**config.mk**
```make
export PLATFORM = asap7
export DESIGN_NAME = instr_fetch_flat
export DESIGN_NICKNAME = d
export VERILOG_FILES = /design/src/rtl/instr_fetch_if.sv /design/src/rtl/instr_fetch.sv /design/src/flat_wrapper.sv
export SDC_FILE = /design/constraint.sdc
export NUM_CORES = 1
export LEC_CHECK = 0
export BUFFER_PORTS_ARGS = -buffer_cell BUFx2_ASAP7_75t_R
export CAP_MARGIN = 25
export CORE_UTILIZATION = 25
export CORNER = WC
export CTS_CLUSTER_SIZE = 30
export DETAILED_ROUTE_END_ITERATION = 7
export HOLD_SLACK_MARGIN = 10.0
export PLACE_DENSITY_LB_ADDON = 0.05
export SYNTH_ARGS = -nofsm -noshare
export SYNTH_HDL_FRONTEND = slang
export SYNTH_SLANG_ARGS = --single-unit
```
**constraint.sdc**
```tcl
# times in ps, capacitances in fF
create_clock -name clk -period 420 [get_ports clk]
set_input_delay 84 -clock clk [delete_from_list [all_inputs] [get_ports clk]]
set_output_delay 84 -clock clk [all_outputs]
set_load 2 [all_outputs]
```
**src/rtl/instr_fetch_if.sv**
```systemverilog
// Fetch unit bus bundle: instruction-memory request/response channel,
// decode-side instruction channel and the branch/jump redirect.
interface instr_fetch_if #(
  parameter int unsigned DATA_WIDTH = 32
);
  logic                  imem_req_valid;
  logic                  imem_req_ready;
  logic [DATA_WIDTH-1:0] imem_addr;
  logic                  imem_resp_valid;
  logic [DATA_WIDTH-1:0] imem_resp_data;
  logic                  instr_valid;
  logic                  instr_ready;
  logic [DATA_WIDTH-1:0] instr;
  logic [DATA_WIDTH-1:0] instr_pc;
  logic                  redirect;
  logic [DATA_WIDTH-1:0] redirect_pc;

  modport master (
    output imem_req_valid, imem_addr, instr_valid, instr, instr_pc,
    input  imem_req_ready, imem_resp_valid, imem_resp_data, instr_ready,
           redirect, redirect_pc
  );

  modport slave (
    input  imem_req_valid, imem_addr, instr_valid, instr, instr_pc,
    output imem_req_ready, imem_resp_valid, imem_resp_data, instr_ready,
           redirect, redirect_pc
  );
endinterface

```
**src/rtl/instr_fetch.sv**
```systemverilog
// Instruction fetch unit: PC, single-outstanding imem requests, response buffer.
// Optional FETCH_BYPASS_EN: kept response goes straight to decode when the buffer is empty.
module instr_fetch #(
  parameter int unsigned           DATA_WIDTH = 32,
  parameter logic [DATA_WIDTH-1:0] RESET_PC   = '0,
  parameter int unsigned           BUF_DEPTH  = 2
) (
  input logic           clk,
  input logic           rst,
  instr_fetch_if.master bus
);

  // One slot beyond BUF_DEPTH lands the response of the request issued
  // while the last regular slot was being filled.
  localparam int unsigned SLOTS = BUF_DEPTH + 1;
  localparam int unsigned PTR_W = $clog2(SLOTS);
  localparam int unsigned CNT_W = $clog2(SLOTS + 1);

`ifdef FETCH_BYPASS_EN
  localparam bit BYPASS = 1'b1;
`else
  localparam bit BYPASS = 1'b0;
`endif

  typedef enum logic [1:0] {
    S_FETCH = 2'd0,
    S_WAIT  = 2'd1,
    S_DRAIN = 2'd2
  } state_t;

  typedef struct packed {
    logic [DATA_WIDTH-1:0] pc;
    logic [DATA_WIDTH-1:0] data;
  } entry_t;

  state_t                state;
  logic [DATA_WIDTH-1:0] fetch_pc;
  logic [DATA_WIDTH-1:0] pending_pc;
  entry_t                buf_mem [SLOTS];
  logic [PTR_W-1:0]      rd_ptr;
  logic [PTR_W-1:0]      wr_ptr;
  logic [CNT_W-1:0]      count;
  logic [CNT_W-1:0]      cnt_after_pop;

  logic buf_valid;
  logic resp_kept;
  logic bypass;
  logic buf_pop;
  logic push;
  logic free_slot;
  logic req_valid;
  logic req_fire;

  function automatic logic [PTR_W-1:0] ptr_next(input logic [PTR_W-1:0] p);
    return (p == PTR_W'(SLOTS - 1)) ? '0 : p + PTR_W'(1);
  endfunction

  // Handshake and buffer control
  always_comb begin
    buf_valid     = (count != '0) && !rst;
    resp_kept     = (state == S_WAIT) && bus.imem_resp_valid;
    bypass        = BYPASS && !buf_valid && resp_kept && !bus.redirect && !rst;
    buf_pop       = buf_valid && bus.instr_ready;
    push          = resp_kept && !(bypass && bus.instr_ready);
    cnt_after_pop = count - CNT_W'(buf_pop);
    free_slot     = cnt_after_pop < CNT_W'(BUF_DEPTH);
    req_valid     = !rst && !bus.redirect &&
                    ((state == S_FETCH) || resp_kept) && free_slot;
    req_fire      = req_valid && bus.imem_req_ready;
  end

  assign bus.imem_req_valid = req_valid;
  assign bus.imem_addr      = fetch_pc;

  // Decode-side outputs: buffer head, or the live response when bypassing
  always_comb begin
    bus.instr_valid = buf_valid;
    bus.instr       = buf_valid ? buf_mem[rd_ptr].data : '0;
    bus.instr_pc    = buf_valid ? buf_mem[rd_ptr].pc   : '0;
    if (bypass) begin
      bus.instr_valid = 1'b1;
      bus.instr       = bus.imem_resp_data;
      bus.instr_pc    = pending_pc;
    end
  end

  always_ff @(posedge clk) begin
    if (push) begin
      buf_mem[wr_ptr] <= '{pc: pending_pc, data: bus.imem_resp_data};
    end
  end

  // FSM, PC and buffer pointers
  always_ff @(posedge clk) begin
    if (rst) begin
      state      <= S_FETCH;
      fetch_pc   <= RESET_PC;
      pending_pc <= '0;
      rd_ptr     <= '0;
      wr_ptr     <= '0;
      count      <= '0;
    end else if (bus.redirect) begin
      fetch_pc <= bus.redirect_pc & ~DATA_WIDTH'(3);
      rd_ptr   <= '0;
      wr_ptr   <= '0;
      count    <= '0;
      // A response landing now resolves the outstanding request; otherwise drain it.
      if (bus.imem_resp_valid) begin
        state <= S_FETCH;
      end else if (state != S_FETCH) begin
        state <= S_DRAIN;
      end
    end else begin
      if (req_fire) begin
        fetch_pc   <= fetch_pc + DATA_WIDTH'(4);
        pending_pc <= fetch_pc;
      end
      case (state)
        S_FETCH: if (req_fire) state <= S_WAIT;
        S_WAIT:  if (bus.imem_resp_valid) state <= req_fire ? S_WAIT : S_FETCH;
        S_DRAIN: if (bus.imem_resp_valid) state <= S_FETCH;
        default: state <= S_FETCH;
      endcase
      if (push) begin
        wr_ptr <= ptr_next(wr_ptr);
      end
      if (buf_pop) begin
        rd_ptr <= ptr_next(rd_ptr);
      end
      count <= count + CNT_W'(push) - CNT_W'(buf_pop);
    end
  end

endmodule

```
**src/flat_wrapper.sv**
```systemverilog
// flat-port wrapper written by rule: the top's interface ports become plain ports
module instr_fetch_flat 
#(
  parameter int unsigned           DATA_WIDTH = 32,
  parameter logic [DATA_WIDTH-1:0] RESET_PC   = '0,
  parameter int unsigned           BUF_DEPTH  = 2
)
  (clk, rst, bus_imem_req_valid, bus_imem_addr, bus_instr_valid, bus_instr, bus_instr_pc, bus_imem_req_ready, bus_imem_resp_valid, bus_imem_resp_data, bus_instr_ready, bus_redirect, bus_redirect_pc);
  instr_fetch_if #(.DATA_WIDTH(DATA_WIDTH)) bus_i ();
  input logic clk;
  input logic rst;
  output wire logic [$bits(bus_i.imem_req_valid)-1:0] bus_imem_req_valid;
  output wire logic [$bits(bus_i.imem_addr)-1:0] bus_imem_addr;
  output wire logic [$bits(bus_i.instr_valid)-1:0] bus_instr_valid;
  output wire logic [$bits(bus_i.instr)-1:0] bus_instr;
  output wire logic [$bits(bus_i.instr_pc)-1:0] bus_instr_pc;
  input wire logic [$bits(bus_i.imem_req_ready)-1:0] bus_imem_req_ready;
  input wire logic [$bits(bus_i.imem_resp_valid)-1:0] bus_imem_resp_valid;
  input wire logic [$bits(bus_i.imem_resp_data)-1:0] bus_imem_resp_data;
  input wire logic [$bits(bus_i.instr_ready)-1:0] bus_instr_ready;
  input wire logic [$bits(bus_i.redirect)-1:0] bus_redirect;
  input wire logic [$bits(bus_i.redirect_pc)-1:0] bus_redirect_pc;
  assign bus_imem_req_valid = bus_i.imem_req_valid;
  assign bus_imem_addr = bus_i.imem_addr;
  assign bus_instr_valid = bus_i.instr_valid;
  assign bus_instr = bus_i.instr;
  assign bus_instr_pc = bus_i.instr_pc;
  assign bus_i.imem_req_ready = bus_imem_req_ready;
  assign bus_i.imem_resp_valid = bus_imem_resp_valid;
  assign bus_i.imem_resp_data = bus_imem_resp_data;
  assign bus_i.instr_ready = bus_instr_ready;
  assign bus_i.redirect = bus_redirect;
  assign bus_i.redirect_pc = bus_redirect_pc;
  instr_fetch #(.DATA_WIDTH(DATA_WIDTH), .RESET_PC(RESET_PC), .BUF_DEPTH(BUF_DEPTH)) u_core (.clk(clk), .rst(rst), .bus(bus_i));
endmodule
```
=== Yosys cells after proc, flatten, opt, wreduce, memory -nomap -nowiden ===
Memory sizes are Yosys's and may differ from the RTL's. A register that Yosys moved wholly into a read port is not among the register bits.
Cells that the tools add are included.

* Flip-flop bits (word level): 72
* Bits in writable memories: 192
* Bits of input ports: 70
* Output and inout bits: 98
* Word-level logic and storage cells: 59
* Memories: 1

* $add $sub $neg: 6
* Magnitude comparators: 1
* Equal/unequal tests: 8
* Mux-type cells: 18
* Bitwise operators: 1
* Reductions and logical operators: 17

{| class="wikitable"
|+ Memory list
! name !! words !! bits a word !! read ports !! clocked after Yosys merged registers in !! write ports !! line !! source
|-
| u_core.buf_mem || 3 || 64 || 1 || 1 || 1 || instr_fetch.sv:39 || <nowiki>entry_t buf_mem [SLOTS];</nowiki>
|}

{| class="wikitable"
|+ Operators by type and width
! operator !! count
|-
| $mux 32 || 4
|-
| $add 32x3->32 const B || 1
|-
| $mux 2 || 10
|-
| $logic_and 1x1->1 || 7
|-
| $eq 2x2->1 const B || 3
|-
| $ne 3x2->1 const B || 2
|-
| $ne 3x3->1 const B || 2
|-
| $pmux 2 s3 || 1
|-
| $reduce_bool 2->1 || 3
|-
| $add 2x1->2 const B || 2
|-
| $reduce_and 4->1 || 1
|-
| $sub 2x1->2 || 2
|-
| $mux 1 || 3
|-
| $add 2x1->2 || 1
|-
| $eq 2x1->1 const B || 1
|-
| $logic_not 1->1 || 2
|-
| $logic_not 2->1 || 1
|-
| $lt 2x2->1 const B || 1
|-
| $reduce_and 2->1 || 1
|-
| $reduce_or 2->1 || 1
|-
| $logic_or 1x1->1 || 1
|-
| $not 1->1 || 1
|}

=== Logic depth before layout (Yosys ltp) ===
Gate-level depths: netlist of the first run.

* Depth in word-level cells: 11
* Depth in mapped cells: 8
* Gate-level depth less buffers: 5

=== Worst setup path after synthesis of the first run ===
Ideal clock, no wire load.

* Path kind: register to register
* Start: reg u_core.fetch_pc[7] (netlist: u_core.bus.imem_addr[7])
* End: reg u_core.fetch_pc[31] (netlist: u_core.bus.imem_addr[31])
* Library setup time: 28.8 ps
* Arrival time: 418.8 ps
* Data required time: 391.2 ps
* Slack: -27.6 ps
* Cell stages (with the launch flop): 6
* Buffers on the path: 0
* Period minus slack after synthesis: 447.6 ps
* Path through: DFFHQNx1 -> OR5x1 -> OR4x2 -> NOR2x1 -> AND5x1 -> OA31x2

* Cells in the longest elaborated chain, start to end: 3

{| class="wikitable"
|+ RTL lines
! item !! line !! source
|-
| start: declaration || instr_fetch.sv:37 || <nowiki>logic [DATA_WIDTH-1:0] fetch_pc;</nowiki>
|-
| start signal: assignment || instr_fetch.sv:103 || <nowiki>fetch_pc <= bus.redirect_pc & ~DATA_WIDTH'(3);</nowiki>
|-
| start signal: assignment || instr_fetch.sv:115 || <nowiki>fetch_pc <= fetch_pc + DATA_WIDTH'(4);</nowiki>
|-
| $add 32x3->32 || instr_fetch.sv:115 ||
|-
| $mux 32 || instr_fetch.sv:114 || <nowiki>if (req_fire) begin</nowiki>
|-
| $mux 32 || instr_fetch.sv:102 || <nowiki>end else if (bus.redirect) begin</nowiki>
|}

No other way between the ends. The select of a mux whose other input is x is not followed.
A chain may end at the register's enable or synchronous reset.

==> flow_metrics.py, run 1 <==
metrics = {
    "power": {
        "power-per-cell-area_nw_per_um2": 6460,
        "vdd_ir_drop_max_mv": 3.38,
        "power_leakage_uw": 3.18,
    },
    "floorplan": {
        "fp.dieH_um": 28.6,
        "chipWidth_um": 28.6,
        "die_area_um2": 818,
        "initial_cell_density_of_the_core_pct": 25.2,
        "num_io_pins": 168,
        "coreArea_um2": 703,
        "fp-row-count": 98,
    },
    "clock_tree": {
        "root_buffer": "BUFx8_ASAP7_75t_R",
        "tritoncts": "done",
        "worst_setup_hold_path_clk_slew_ps": 22,
        "cts_made_buffers": 18,
        "htree_num_levels": 1,
        "cts.sinks": 256,
        "cts-root-to-sink-buffers": 3,
        "clkLatencyLatePin_ps": 125,
    },
    "global_routing": {
        "grt_start_max_net_pins": 39,
        "grt_first_pass_wirelength_mm": 6.71,
        "first_global_vias": 11500,
        "grt.overflow.total": 0,
        "grt_util_all_layers_pct": 6.48,
    },
    "worst_setup_path": {
        "slowest_delay_ps": 119,
        "worst_r2r_path_depth": 5,
        "critical_path_class": "reg2out",
        "crit_fanout": 32,
        "r2r-start": "u_core.bus.imem_addr[9]",
        "cp.arrival_ps": 460,
        "logic_depth_of_the_worst_setup_path_including_buffers": 4,
        "critical_path.startpoint_type": "register",
        "endpoint_kind": "output port",
        "timing.reg2reg.setup_slack_ps": -6,
        "critical_path.reg2reg.endpoint": "u_core.bus.imem_addr[23]",
        "timing.critical_path.slowest_stage_cell": "DFFHQNx3_ASAP7_75t_R",
        "worst-endpoint-required_ps": 336,
        "critical_path.top_delay_family": "flip-flops",
        "critical_path_buf_inv_count": 2,
        "destination_of_the_critical_timing_path": "bus_instr_pc[15]",
        "timing.critical_path.cells": "BUFx10, OA211x2, OA21x2, BUFx2",
    },
    "finish": {
        "drive_gt1_share_pct": 44.7,
        "final_cells": 1869,
        "filler_cell_count": 3325,
        "antenna-diode-count": 0,
        "synth_to_final_area_change_pct": 20.5,
        "finalNetCount": 1681,
    },
    "drt": {
        "antenna_violating_nets_post_route": 0,
        "detail_route.wl_per_cell_um": 2.41,
        "detailedRoute.firstIterationViolations": 222,
        "routed_via_density": 6.54,
        "num_vias": 12200,
        "totalWireLength_mm": 4.51,
        "count_of_tritonroute_iterations_in_the_first_routing_pass": 3,
        "drc_errors": 0,
    },
    "place": {
        "placed_instance_count": 1786,
        "place.detailed.hpwl_mm": 3.18,
        "port_buffers": 161,
        "place.gp.congestion": 0.526,
    },
    "min_path": {
        "path_class_of_the_lowest_slack_min_delay_path": "in2reg",
        "hold_depth": 3,
    },
    "flow_run": {
        "number_of_violations_of_the_max_capacitance_limit": 0,
    },
    "sta": {
        "layout_setup_ws_ps": -124,
        "timing.clock.skew_ps": 11.1,
        "report.final.hold_viol_count": 0,
        "count_of_final_max_slew_check_failures": 0,
        "setup_viol": 66,
        "max_slew.worst_pin.slew_ps": 174,
        "final_period_minus_worst_setup_slack_ps": 544,
        "final.hold.worst_slack_ps": 18.5,
        "max_clock_freq_ghz": 1.84,
        "max-slew-margin-rel_pct": 45.8,
        "min_period_over_period_pct": 130,
        "unrepaired_setup_endpoints_after_global_routing": "true",
        "tns_ps": -7295,
    },
    "yosys": {
        "synth_cell_types": 35,
        "synth-seq-area-share_pct": 42.2,
        "synth_top_flop_cell": "DFFHQNx1_ASAP7_75t_R",
        "synthArstFlopShare_pct": 0,
        "postSynthCellCount": 1390,
        "synthesis.area_per_instance_um2": 0.127,
        "synthesized_flop_and_latch_total": 256,
        "synth_warnings": 1,
        "mappedNetlistArea_um2": 177,
    },
    "run_status": {
        "outcome": "finished, violations left",
        "violations_in_the_final_reports": "setup timing",
    },
}
## where the power goes
group	leakage [µW]	switching, µW	total [µW]	internal, µW
logic	2.28	73.1	197	122
registers	0.751	39.9	687	646
clock network	0.156	212	494	281
total	3.18	325	1380	1050
## cell usage after synthesis (3+ instances only)
cell type,count,share of area [%]
AOI21x1_ASAP7_75t_R,69,4.5
OR3x1_ASAP7_75t_R,23,1.1
INVx1_ASAP7_75t_R,107,2.6
NOR2x1_ASAP7_75t_R,146,7.2
AND3x1_ASAP7_75t_R,15,0.74
XNOR2x2_ASAP7_75t_R,3,0.27
AND2x2_ASAP7_75t_R,101,5.0
NAND2x1_ASAP7_75t_R,124,6.1
OA31x2_ASAP7_75t_R,3,0.37
OR4x1_ASAP7_75t_R,8,0.46
OAI21x1_ASAP7_75t_R,7,0.46
AO22x1_ASAP7_75t_R,10,0.74
AO32x1_ASAP7_75t_R,19,1.3
BUFx3_ASAP7_75t_R,5,0.25
AOI211x1_ASAP7_75t_R,3,0.30
AND4x1_ASAP7_75t_R,8,0.46
AO21x1_ASAP7_75t_R,109,5.4
BUFx2_ASAP7_75t_R,134,5.5
OA21x2_ASAP7_75t_R,120,6.9
OA211x2_ASAP7_75t_R,96,6.3
DFFHQNx1_ASAP7_75t_R,256,42
OR2x2_ASAP7_75t_R,7,0.35
## tightest hold or removal path: cells and delay by family
kind	cells	cell delay, ps
compound gates	2	58
buf+inv	1	23
## final cells by class
| type | instances | area (µm²) | area share, % |
|---|---|---|---|
| clock buffers | 31 | 7.36 | 3.45 |
| well taps | 246 | 7.17 | 3.37 |
| flip-flops and latches | 256 | 74.7 | 35.1 |
| tie cells | 4 | 0.175 | 0.0821 |
| clock inverters | 1 | 0.0729 | 0.0342 |
| inverters | 107 | 4.81 | 2.26 |
| repair buffers | 337 | 31.0 | 14.5 |
| multi-input cells | 887 | 87.8 | 41.2 |
## cell usage in the layout, fill, tap and decap left out, types with 8 or more instances in the layout
cell type             count
DFFHQNx1_ASAP7_75t_R    254
BUFx2_ASAP7_75t_R       245
NOR2x1_ASAP7_75t_R      145
NAND2x1_ASAP7_75t_R     124
OA21x2_ASAP7_75t_R      121
AO21x1_ASAP7_75t_R      108
AND2x2_ASAP7_75t_R      100
INVx1_ASAP7_75t_R        98
OA211x2_ASAP7_75t_R      96
AOI21x1_ASAP7_75t_R      69
BUFx6f_ASAP7_75t_R       55
BUFx3_ASAP7_75t_R        25
OR3x1_ASAP7_75t_R        22
AO32x1_ASAP7_75t_R       19
BUFx16f_ASAP7_75t_R      16
AND3x1_ASAP7_75t_R       11
AO22x1_ASAP7_75t_R       10
INVx2_ASAP7_75t_R         9
BUFx10_ASAP7_75t_R        9
AND4x1_ASAP7_75t_R        8
OR4x1_ASAP7_75t_R         8
## sequential cells by signal, indices dropped and copies added, names as in the netlist, named ones only
signal	flops
u_core.buf_mem	186
u_core.state	2
u_core.bus.imem_addr	30
u_core.wr_ptr	2
u_core.rd_ptr	2
u_core.count	2
u_core.pending_pc	30
## how the worst min path moves through the flow
stage | slack [ps] | to | start
3_3_place_gp | 81 | u_core.buf_mem[2][34] | u_core.buf_mem[2][34]
6_report | 19 | u_core.bus.imem_addr[16] | bus_redirect_pc[16]
5_1_grt | 10 | u_core.bus.imem_addr[24] | bus_redirect_pc[24]
2_1_floorplan | 79 | u_core.buf_mem[2][37] | u_core.buf_mem[2][37]
3_5_place_dp | 81 | u_core.buf_mem[2][38] | u_core.buf_mem[2][38]
4_1_cts | 11 | u_core.bus.imem_addr[25] | bus_redirect_pc[25]
## per-stage QoR
| stage | util (%) | cell area (µm²) | total power [µW] | setup WS [ps] |
|---|---|---|---|---|
| global route | 30.3 | 213 | 1430 | -142 |
| global placement | 28.2 | 198 | 896 | -15.4 |
| floorplan | - | 177 | 859 | -27.3 |
| CTS | 30.1 | 212 | 1400 | -131 |
| detailed placement | 28.2 | 198 | 897 | -16.6 |
| finish | 30.3 | 213 | 1380 | -124 |
## cell families after synthesis
group / after synthesis / synth area share (%)
AO/OA/AOI/OAI: 441 / 26.7
XOR/XNOR: 3 / 0.272
buffers and inverters: 248 / 8.58
flip-flops: 256 / 42.2
other: 1 / 0.0247
AND/OR/NAND/NOR: 441 / 22.2
## metal layers
metal	GRT usage [%]	share of wire [%]	up-vias	wire, µm
M6	0	0	0	0
M7	0	0	-	0
M2	16.1	46	6764	2100
M1	-	-	5052	-
M5	1.29	2.6	0	117
M3	12.7	46	318	2090
M4	1.42	4.6	98	207
## repair_timing
| action | CTS | global route |
|---|---|---|
| pin swaps | 10 | 10 |
| hold buffers | 42 | 0 |
| endpoints found under the hold margin | 71 | 0 |
| endpoints found under the setup margin | 73 | 257 |
| setup buffers | 4 | 4 |
| gates cloned | 0 | 2 |
| resized for setup | 72 | 30 |
Power figures use the tool's default switching activity.
==> run 2, diff against run 1 <==
RECOVER_POWER = 50   (was default)
==> run 2 against run 1 <==
Against the previous run:
- via count is 0.13% higher
- critical endpoint unchanged
- routed wire length is 0.16% lower
- die area stayed put
- largest cell class unchanged
- largest power group unchanged
- register-to-register slack worse by 6 ps
- critical path depth stayed put
- worst hold slack better by 0.18 ps
- core utilization is 0.095 points lower
- non-clock buffer count stayed put
- design area is 0.31% lower
- sequential power hardly changed
- critical path type unchanged
- the run still ends with setup timing unresolved
- sequential share of layout area is 0.11 points higher
- setup slack worse by 0.49 ps
==> flow_metrics.py, run 2 (synthesis results as in run 1) <==
metrics = {
    "run_status": {
        "outcome": "finished, violations left",
        "violations_in_the_final_reports": "setup timing",
    },
    "drt": {
        "routed_via_density": 6.55,
        "totalWireLength_mm": 4.50,
        "drc_errors": 0,
        "routed.top_layer": "M5",
        "detail_route.wl_per_cell_um": 2.41,
        "detailedRoute.firstIterationViolations": 190,
        "wl_m4_um": 216,
        "detail_route.wirelength.m2_mm": 2.08,
        "count_of_tritonroute_iterations_in_the_first_routing_pass": 3,
        "m3WireLength_mm": 2.09,
        "antenna_violating_nets_post_route": 0,
        "num_vias": 12200,
    },
    "sta": {
        "setup_viol": 133,
        "max-slew-margin-rel_pct": 47.1,
        "report.final.hold_viol_count": 0,
        "max_clock_freq_ghz": 1.84,
        "min_period_over_period_pct": 130,
        "layout_setup_ws_ps": -124,
        "final_period_minus_worst_setup_slack_ps": 544,
        "final.hold.worst_slack_ps": 18.7,
        "count_of_final_max_slew_check_failures": 0,
        "max_slew.worst_pin.slew_ps": 169,
        "unrepaired_setup_endpoints_after_global_routing": "true",
        "tns_ps": -7639,
        "timing.clock.skew_ps": 11.3,
    },
    "clock_tree": {
        "cts-root-to-sink-buffers": 3,
        "tritoncts": "done",
        "clkLatencyLatePin_ps": 125,
        "cts_made_buffers": 18,
        "worst_setup_hold_path_clk_slew_ps": 22,
        "htree_num_levels": 1,
        "root_buffer": "BUFx8_ASAP7_75t_R",
        "cts.sinks": 256,
    },
    "floorplan": {
        "initial_cell_density_of_the_core_pct": 25.2,
        "die_area_um2": 818,
        "fp.dieH_um": 28.6,
        "fp-row-count": 98,
        "coreArea_um2": 703,
        "num_io_pins": 168,
        "chipWidth_um": 28.6,
    },
    "global_routing": {
        "grt_start_max_net_pins": 39,
        "first_global_vias": 11500,
        "grt_first_pass_wirelength_mm": 6.71,
        "grt_util_all_layers_pct": 6.48,
        "grt.overflow.total": 0,
    },
    "worst_setup_path": {
        "critical_path_class": "reg2out",
        "endpoint_kind": "output port",
        "critical_path.startpoint_type": "register",
        "crit_fanout": 32,
        "slowest_delay_ps": 119,
        "timing.critical_path.cells": "BUFx10, OA211x2, OA21x2, BUFx2",
        "cp.arrival_ps": 461,
        "worst-endpoint-required_ps": 336,
        "timing.critical_path.slowest_stage_cell": "DFFHQNx3_ASAP7_75t_R",
    },
    "finish": {
        "final_cells": 1869,
        "filler_cell_count": 3329,
        "synth_to_final_area_change_pct": 20.1,
        "drive_gt1_share_pct": 44.4,
        "regArea_um2": 74.7,
        "antenna-diode-count": 0,
        "layout.cells.most_common_list": "254 x DFFHQNx1_ASAP7_75t_R, 250 x BUFx2_ASAP7_75t_R, 145 x NOR2x1_ASAP7_75t_R",
        "max_flop_register": "u_core.buf_mem",
        "finalNetCount": 1681,
        "multi_input_area_um2": 87.6,
        "largest_register_ff_count": 186,
        "layout_commonest_cell": "DFFHQNx1_ASAP7_75t_R",
    },
    "place": {
        "pre_cts_slack_ps": -16.6,
        "port_buffers": 161,
        "placed_instance_count": 1786,
        "place.detailed.hpwl_mm": 3.18,
        "place.gp.congestion": 0.526,
    },
    "power": {
        "vdd_ir_drop_max_mv": 3.39,
        "power_leakage_uw": 3.15,
        "power-per-cell-area_nw_per_um2": 6480,
    },
    "flow_run": {
        "number_of_violations_of_the_max_capacitance_limit": 0,
    },
    "min_path": {
        "path_class_of_the_lowest_slack_min_delay_path": "in2reg",
    },
}
[run 2: cell count changes in the layout (fill, tap and decap cells not counted), moves of 2 or more]
cell                previous run  this run
AND3x2_ASAP7_75t_R             2         0
BUFx2_ASAP7_75t_R            245       250
BUFx4f_ASAP7_75t_R             5         7
AND3x1_ASAP7_75t_R            11        14
BUFx6f_ASAP7_75t_R            55        51
BUFx3_ASAP7_75t_R             25        22
[run 2: stage by stage]
step	power [µW]	cell area, µm²	utilization, %
6_report	1380	212	30.2
5_1_grt	1430	212	30.2
4_1_cts	1400	212	30.1
3_5_place_dp	897	198	28.2
3_3_place_gp	896	198	28.2
2_1_floorplan	859	177	-
[run 2: worst max-delay path, delay by kind of cell, from the launching register on]
kind                   cells  cell delay, ps
buffers and inverters      2              95
DFF                        1             119
AOI/OAI and AO/OA          2             107
[run 2: per-layer routing]
layer  vias to the layer above  global-route usage, %
M3                         341                   12.7
M7                           -                      0
M2                        6757                   16.1
M6                           0                      0
M4                          98                   1.42
M5                           0                   1.29
M1                        5052                      -
[run 2: report_power, final]
group	switching (µW)	total (µW)	internal, µW
registers	39.9	687	646
logic	72.9	197	121
clock network	212	494	281
[run 2: cell type report]
type	count	area share (%)
Clock buffer	31	3.47
Clock inverter	1	0.0343
Tap cell	246	3.38
Tie cell	4	0.0824
Multi-Input combinational cell	887	41.2
Inverter	107	2.26
Timing Repair Buffer	337	14.4
Sequential cell	256	35.2
[run 2: repair_timing]
item,CTS,global route
setup endpoints to repair,73,257
endpoints found under the hold margin,71,0
resized for setup,72,30
hold buffers,42,0
pin swaps,10,10
cloned,0,2
setup buffers,4,4
[run 2: path summary, 6_finish.rpt]
kind	startpoint	end	slack, ps	cells after the start
max	register	bus_instr_pc[15]	-124	4
max reg2reg	u_core.count[0]	u_core.pending_pc[6]	-13	7
min	bus_redirect_pc[16]	u_core.bus.imem_addr[16]	19	3
min reg2reg	u_core.buf_mem[2][61]	u_core.buf_mem[2][61]	81	1
==> run 3, diff against run 2 <==
BUFFER_PORTS_ARGS = -buffer_cell BUFx4_ASAP7_75t_R   (was -buffer_cell BUFx2_ASAP7_75t_R)
CORE_MARGIN = 2   (was default)
==> run 3 against run 2 <==
Against the previous run:
- the flow still finishes with violations (setup timing)
- via count up 1.8%
- largest cell class unchanged
- flip-flop and latch count unchanged
- critical path depth up 1
- critical path type unchanged
- die area up 14%
- count of clock-buffer cells in the layout down 1
- first-iteration DRC count up 23%
- clock skew up 0.65 ps
- sequential share of layout area down 1.4 points
==> flow_metrics.py, run 3 (synthesis results as in run 1) <==
metrics = {
    "run_status": {
        "outcome": "finished, violations left",
        "violations_in_the_final_reports": "setup timing",
    },
    "finish": {
        "largest_register_ff_count": 186,
        "layout.cells.most_common_list": "254 x DFFHQNx1_ASAP7_75t_R, 145 x NOR2x1_ASAP7_75t_R, 121 x OA21x2_ASAP7_75t_R",
        "layout.cell_area.non_filler_um2": 221,
        "drive_gt1_share_pct": 45.8,
        "layout_commonest_cell": "DFFHQNx1_ASAP7_75t_R",
        "finalNetCount": 1692,
        "antenna-diode-count": 0,
        "synth_to_final_area_change_pct": 25.0,
        "final_util_pct": 31.8,
        "max_flop_register": "u_core.buf_mem",
    },
    "global_routing": {
        "first_global_vias": 11600,
        "grt_util_all_layers_pct": 5.93,
        "grt_start_max_net_pins": 54,
        "grt.overflow.total": 0,
        "grt_first_pass_wirelength_mm": 6.96,
    },
    "drt": {
        "num_vias": 12500,
        "antenna_violating_nets_post_route": 0,
        "detail_route.wl_per_cell_um": 2.56,
        "routed_via_density": 6.64,
        "detailedRoute.firstIterationViolations": 233,
        "drc_errors": 0,
        "detail_route.wirelength.m2_mm": 2.24,
        "m3WireLength_mm": 2.09,
        "totalWireLength_mm": 4.80,
        "wl_m4_um": 319,
        "count_of_tritonroute_iterations_in_the_first_routing_pass": 4,
    },
    "worst_setup_path": {
        "critical_path.startpoint_type": "register",
        "worst-endpoint-required_ps": 336,
        "cp.arrival_ps": 464,
        "crit_fanout": 8,
        "critical_path_class": "reg2out",
        "endpoint_kind": "output port",
    },
    "sta": {
        "report.final.hold_viol_count": 0,
        "max-slew-margin-rel_pct": 25.5,
        "max_clock_freq_ghz": 1.82,
        "timing.clock.skew_ps": 12.0,
        "max_slew.worst_pin.slew_ps": 238,
        "layout_setup_ws_ps": -128,
        "final_period_minus_worst_setup_slack_ps": 548,
        "unrepaired_setup_endpoints_after_global_routing": "true",
        "setup_viol": 111,
        "min_period_over_period_pct": 131,
        "count_of_final_max_slew_check_failures": 0,
    },
    "floorplan": {
        "initial_cell_density_of_the_core_pct": 25.5,
        "num_io_pins": 168,
        "fp.dieH_um": 30.6,
        "fp-row-count": 97,
        "coreArea_um2": 694,
        "chipWidth_um": 30.6,
        "die_area_um2": 936,
    },
    "clock_tree": {
        "cts-root-to-sink-buffers": 3,
        "cts_made_buffers": 18,
        "cts.sinks": 256,
        "worst_setup_hold_path_clk_slew_ps": 23,
        "root_buffer": "BUFx8_ASAP7_75t_R",
        "tritoncts": "done",
        "clkLatencyLatePin_ps": 126,
        "htree_num_levels": 1,
    },
    "place": {
        "placed_area_um2": 202,
        "place.detailed.hpwl_mm": 3.30,
        "place.gp.congestion": 0.533,
        "pre_cts_slack_ps": -22.3,
        "port_buffers": 161,
    },
    "power": {
        "vdd_ir_drop_max_mv": 3.20,
        "power-per-cell-area_nw_per_um2": 6330,
        "power_leakage_uw": 3.49,
        "total_power_uw": 1400,
    },
    "flow_run": {
        "number_of_violations_of_the_max_capacitance_limit": 0,
    },
    "min_path": {
        "path_class_of_the_lowest_slack_min_delay_path": "in2reg",
    },
}
[run 3: final cells by class]
| type | instances | area (µm²) |
|---|---|---|
| clock inverter | 2 | 0.175 |
| multi-input combinational | 887 | 87.8 |
| inverter | 107 | 4.99 |
| timing repair buffer | 348 | 38.7 |
| tie | 4 | 0.175 |
| sequential | 256 | 74.7 |
| tap | 243 | 7.09 |
| clock buffer | 30 | 7.44 |
| fill | 3292 | 473 |
[run 3: timing repair]
item                                    4_1_cts  5_1_grt
hold buffers                                 38        0
endpoints found under the setup margin       84      190
pin swaps                                    21       24
setup buffers                                11        8
gates cloned                                  6        3
gates resized for setup                     163       71
hold endpoints to repair                     70        0
[run 3: final timing paths]
path                          from                      end  slack [ps]  cells after the start
min                            rst  u_core.bus.imem_addr[3]          19                      3
max                       register            bus_instr[19]        -128                      5
min reg2reg  u_core.buf_mem[2][49]    u_core.buf_mem[2][49]          80                      1
max reg2reg        u_core.count[0]     u_core.pending_pc[6]         -23                      7
[run 3: metal layers]
metal,up-vias,part of all wire (%),GRT usage [%]
M1,5074,-,-
M2,6856,47,14.5
M3,433,44,11.2
M4,102,6.6,1.91
M5,0,3.1,1.34
M6,0,0,0
M7,-,0,0
[run 3: critical path: stages (launching register included)]
cell	delay [ps]
DFFHQNx3_ASAP7_75t_R	128
BUFx12f_ASAP7_75t_R	47
BUFx6f_ASAP7_75t_R	32
OA211x2_ASAP7_75t_R	51
OA21x2_ASAP7_75t_R	39
BUFx4_ASAP7_75t_R	41
[run 3: power breakdown]
| group | leakage, µW | switching (µW) | internal, µW |
|---|---|---|---|
| sequential | 0.751 | 40.8 | 646 |
| combinational | 2.58 | 74.8 | 132 |
| clock | 0.160 | 215 | 287 |
[run 3: through the flow]
stage	TNS (ps)	hold slack [ps]	std cells
6_report	-7912	18.8	1877
5_1_grt	-10422	12.3	1877
4_1_cts	-8147	11.6	1869
3_5_place_dp	-671	81.2	1783
3_3_place_gp	-670	80.7	1783
2_1_floorplan	-158	78.9	1393
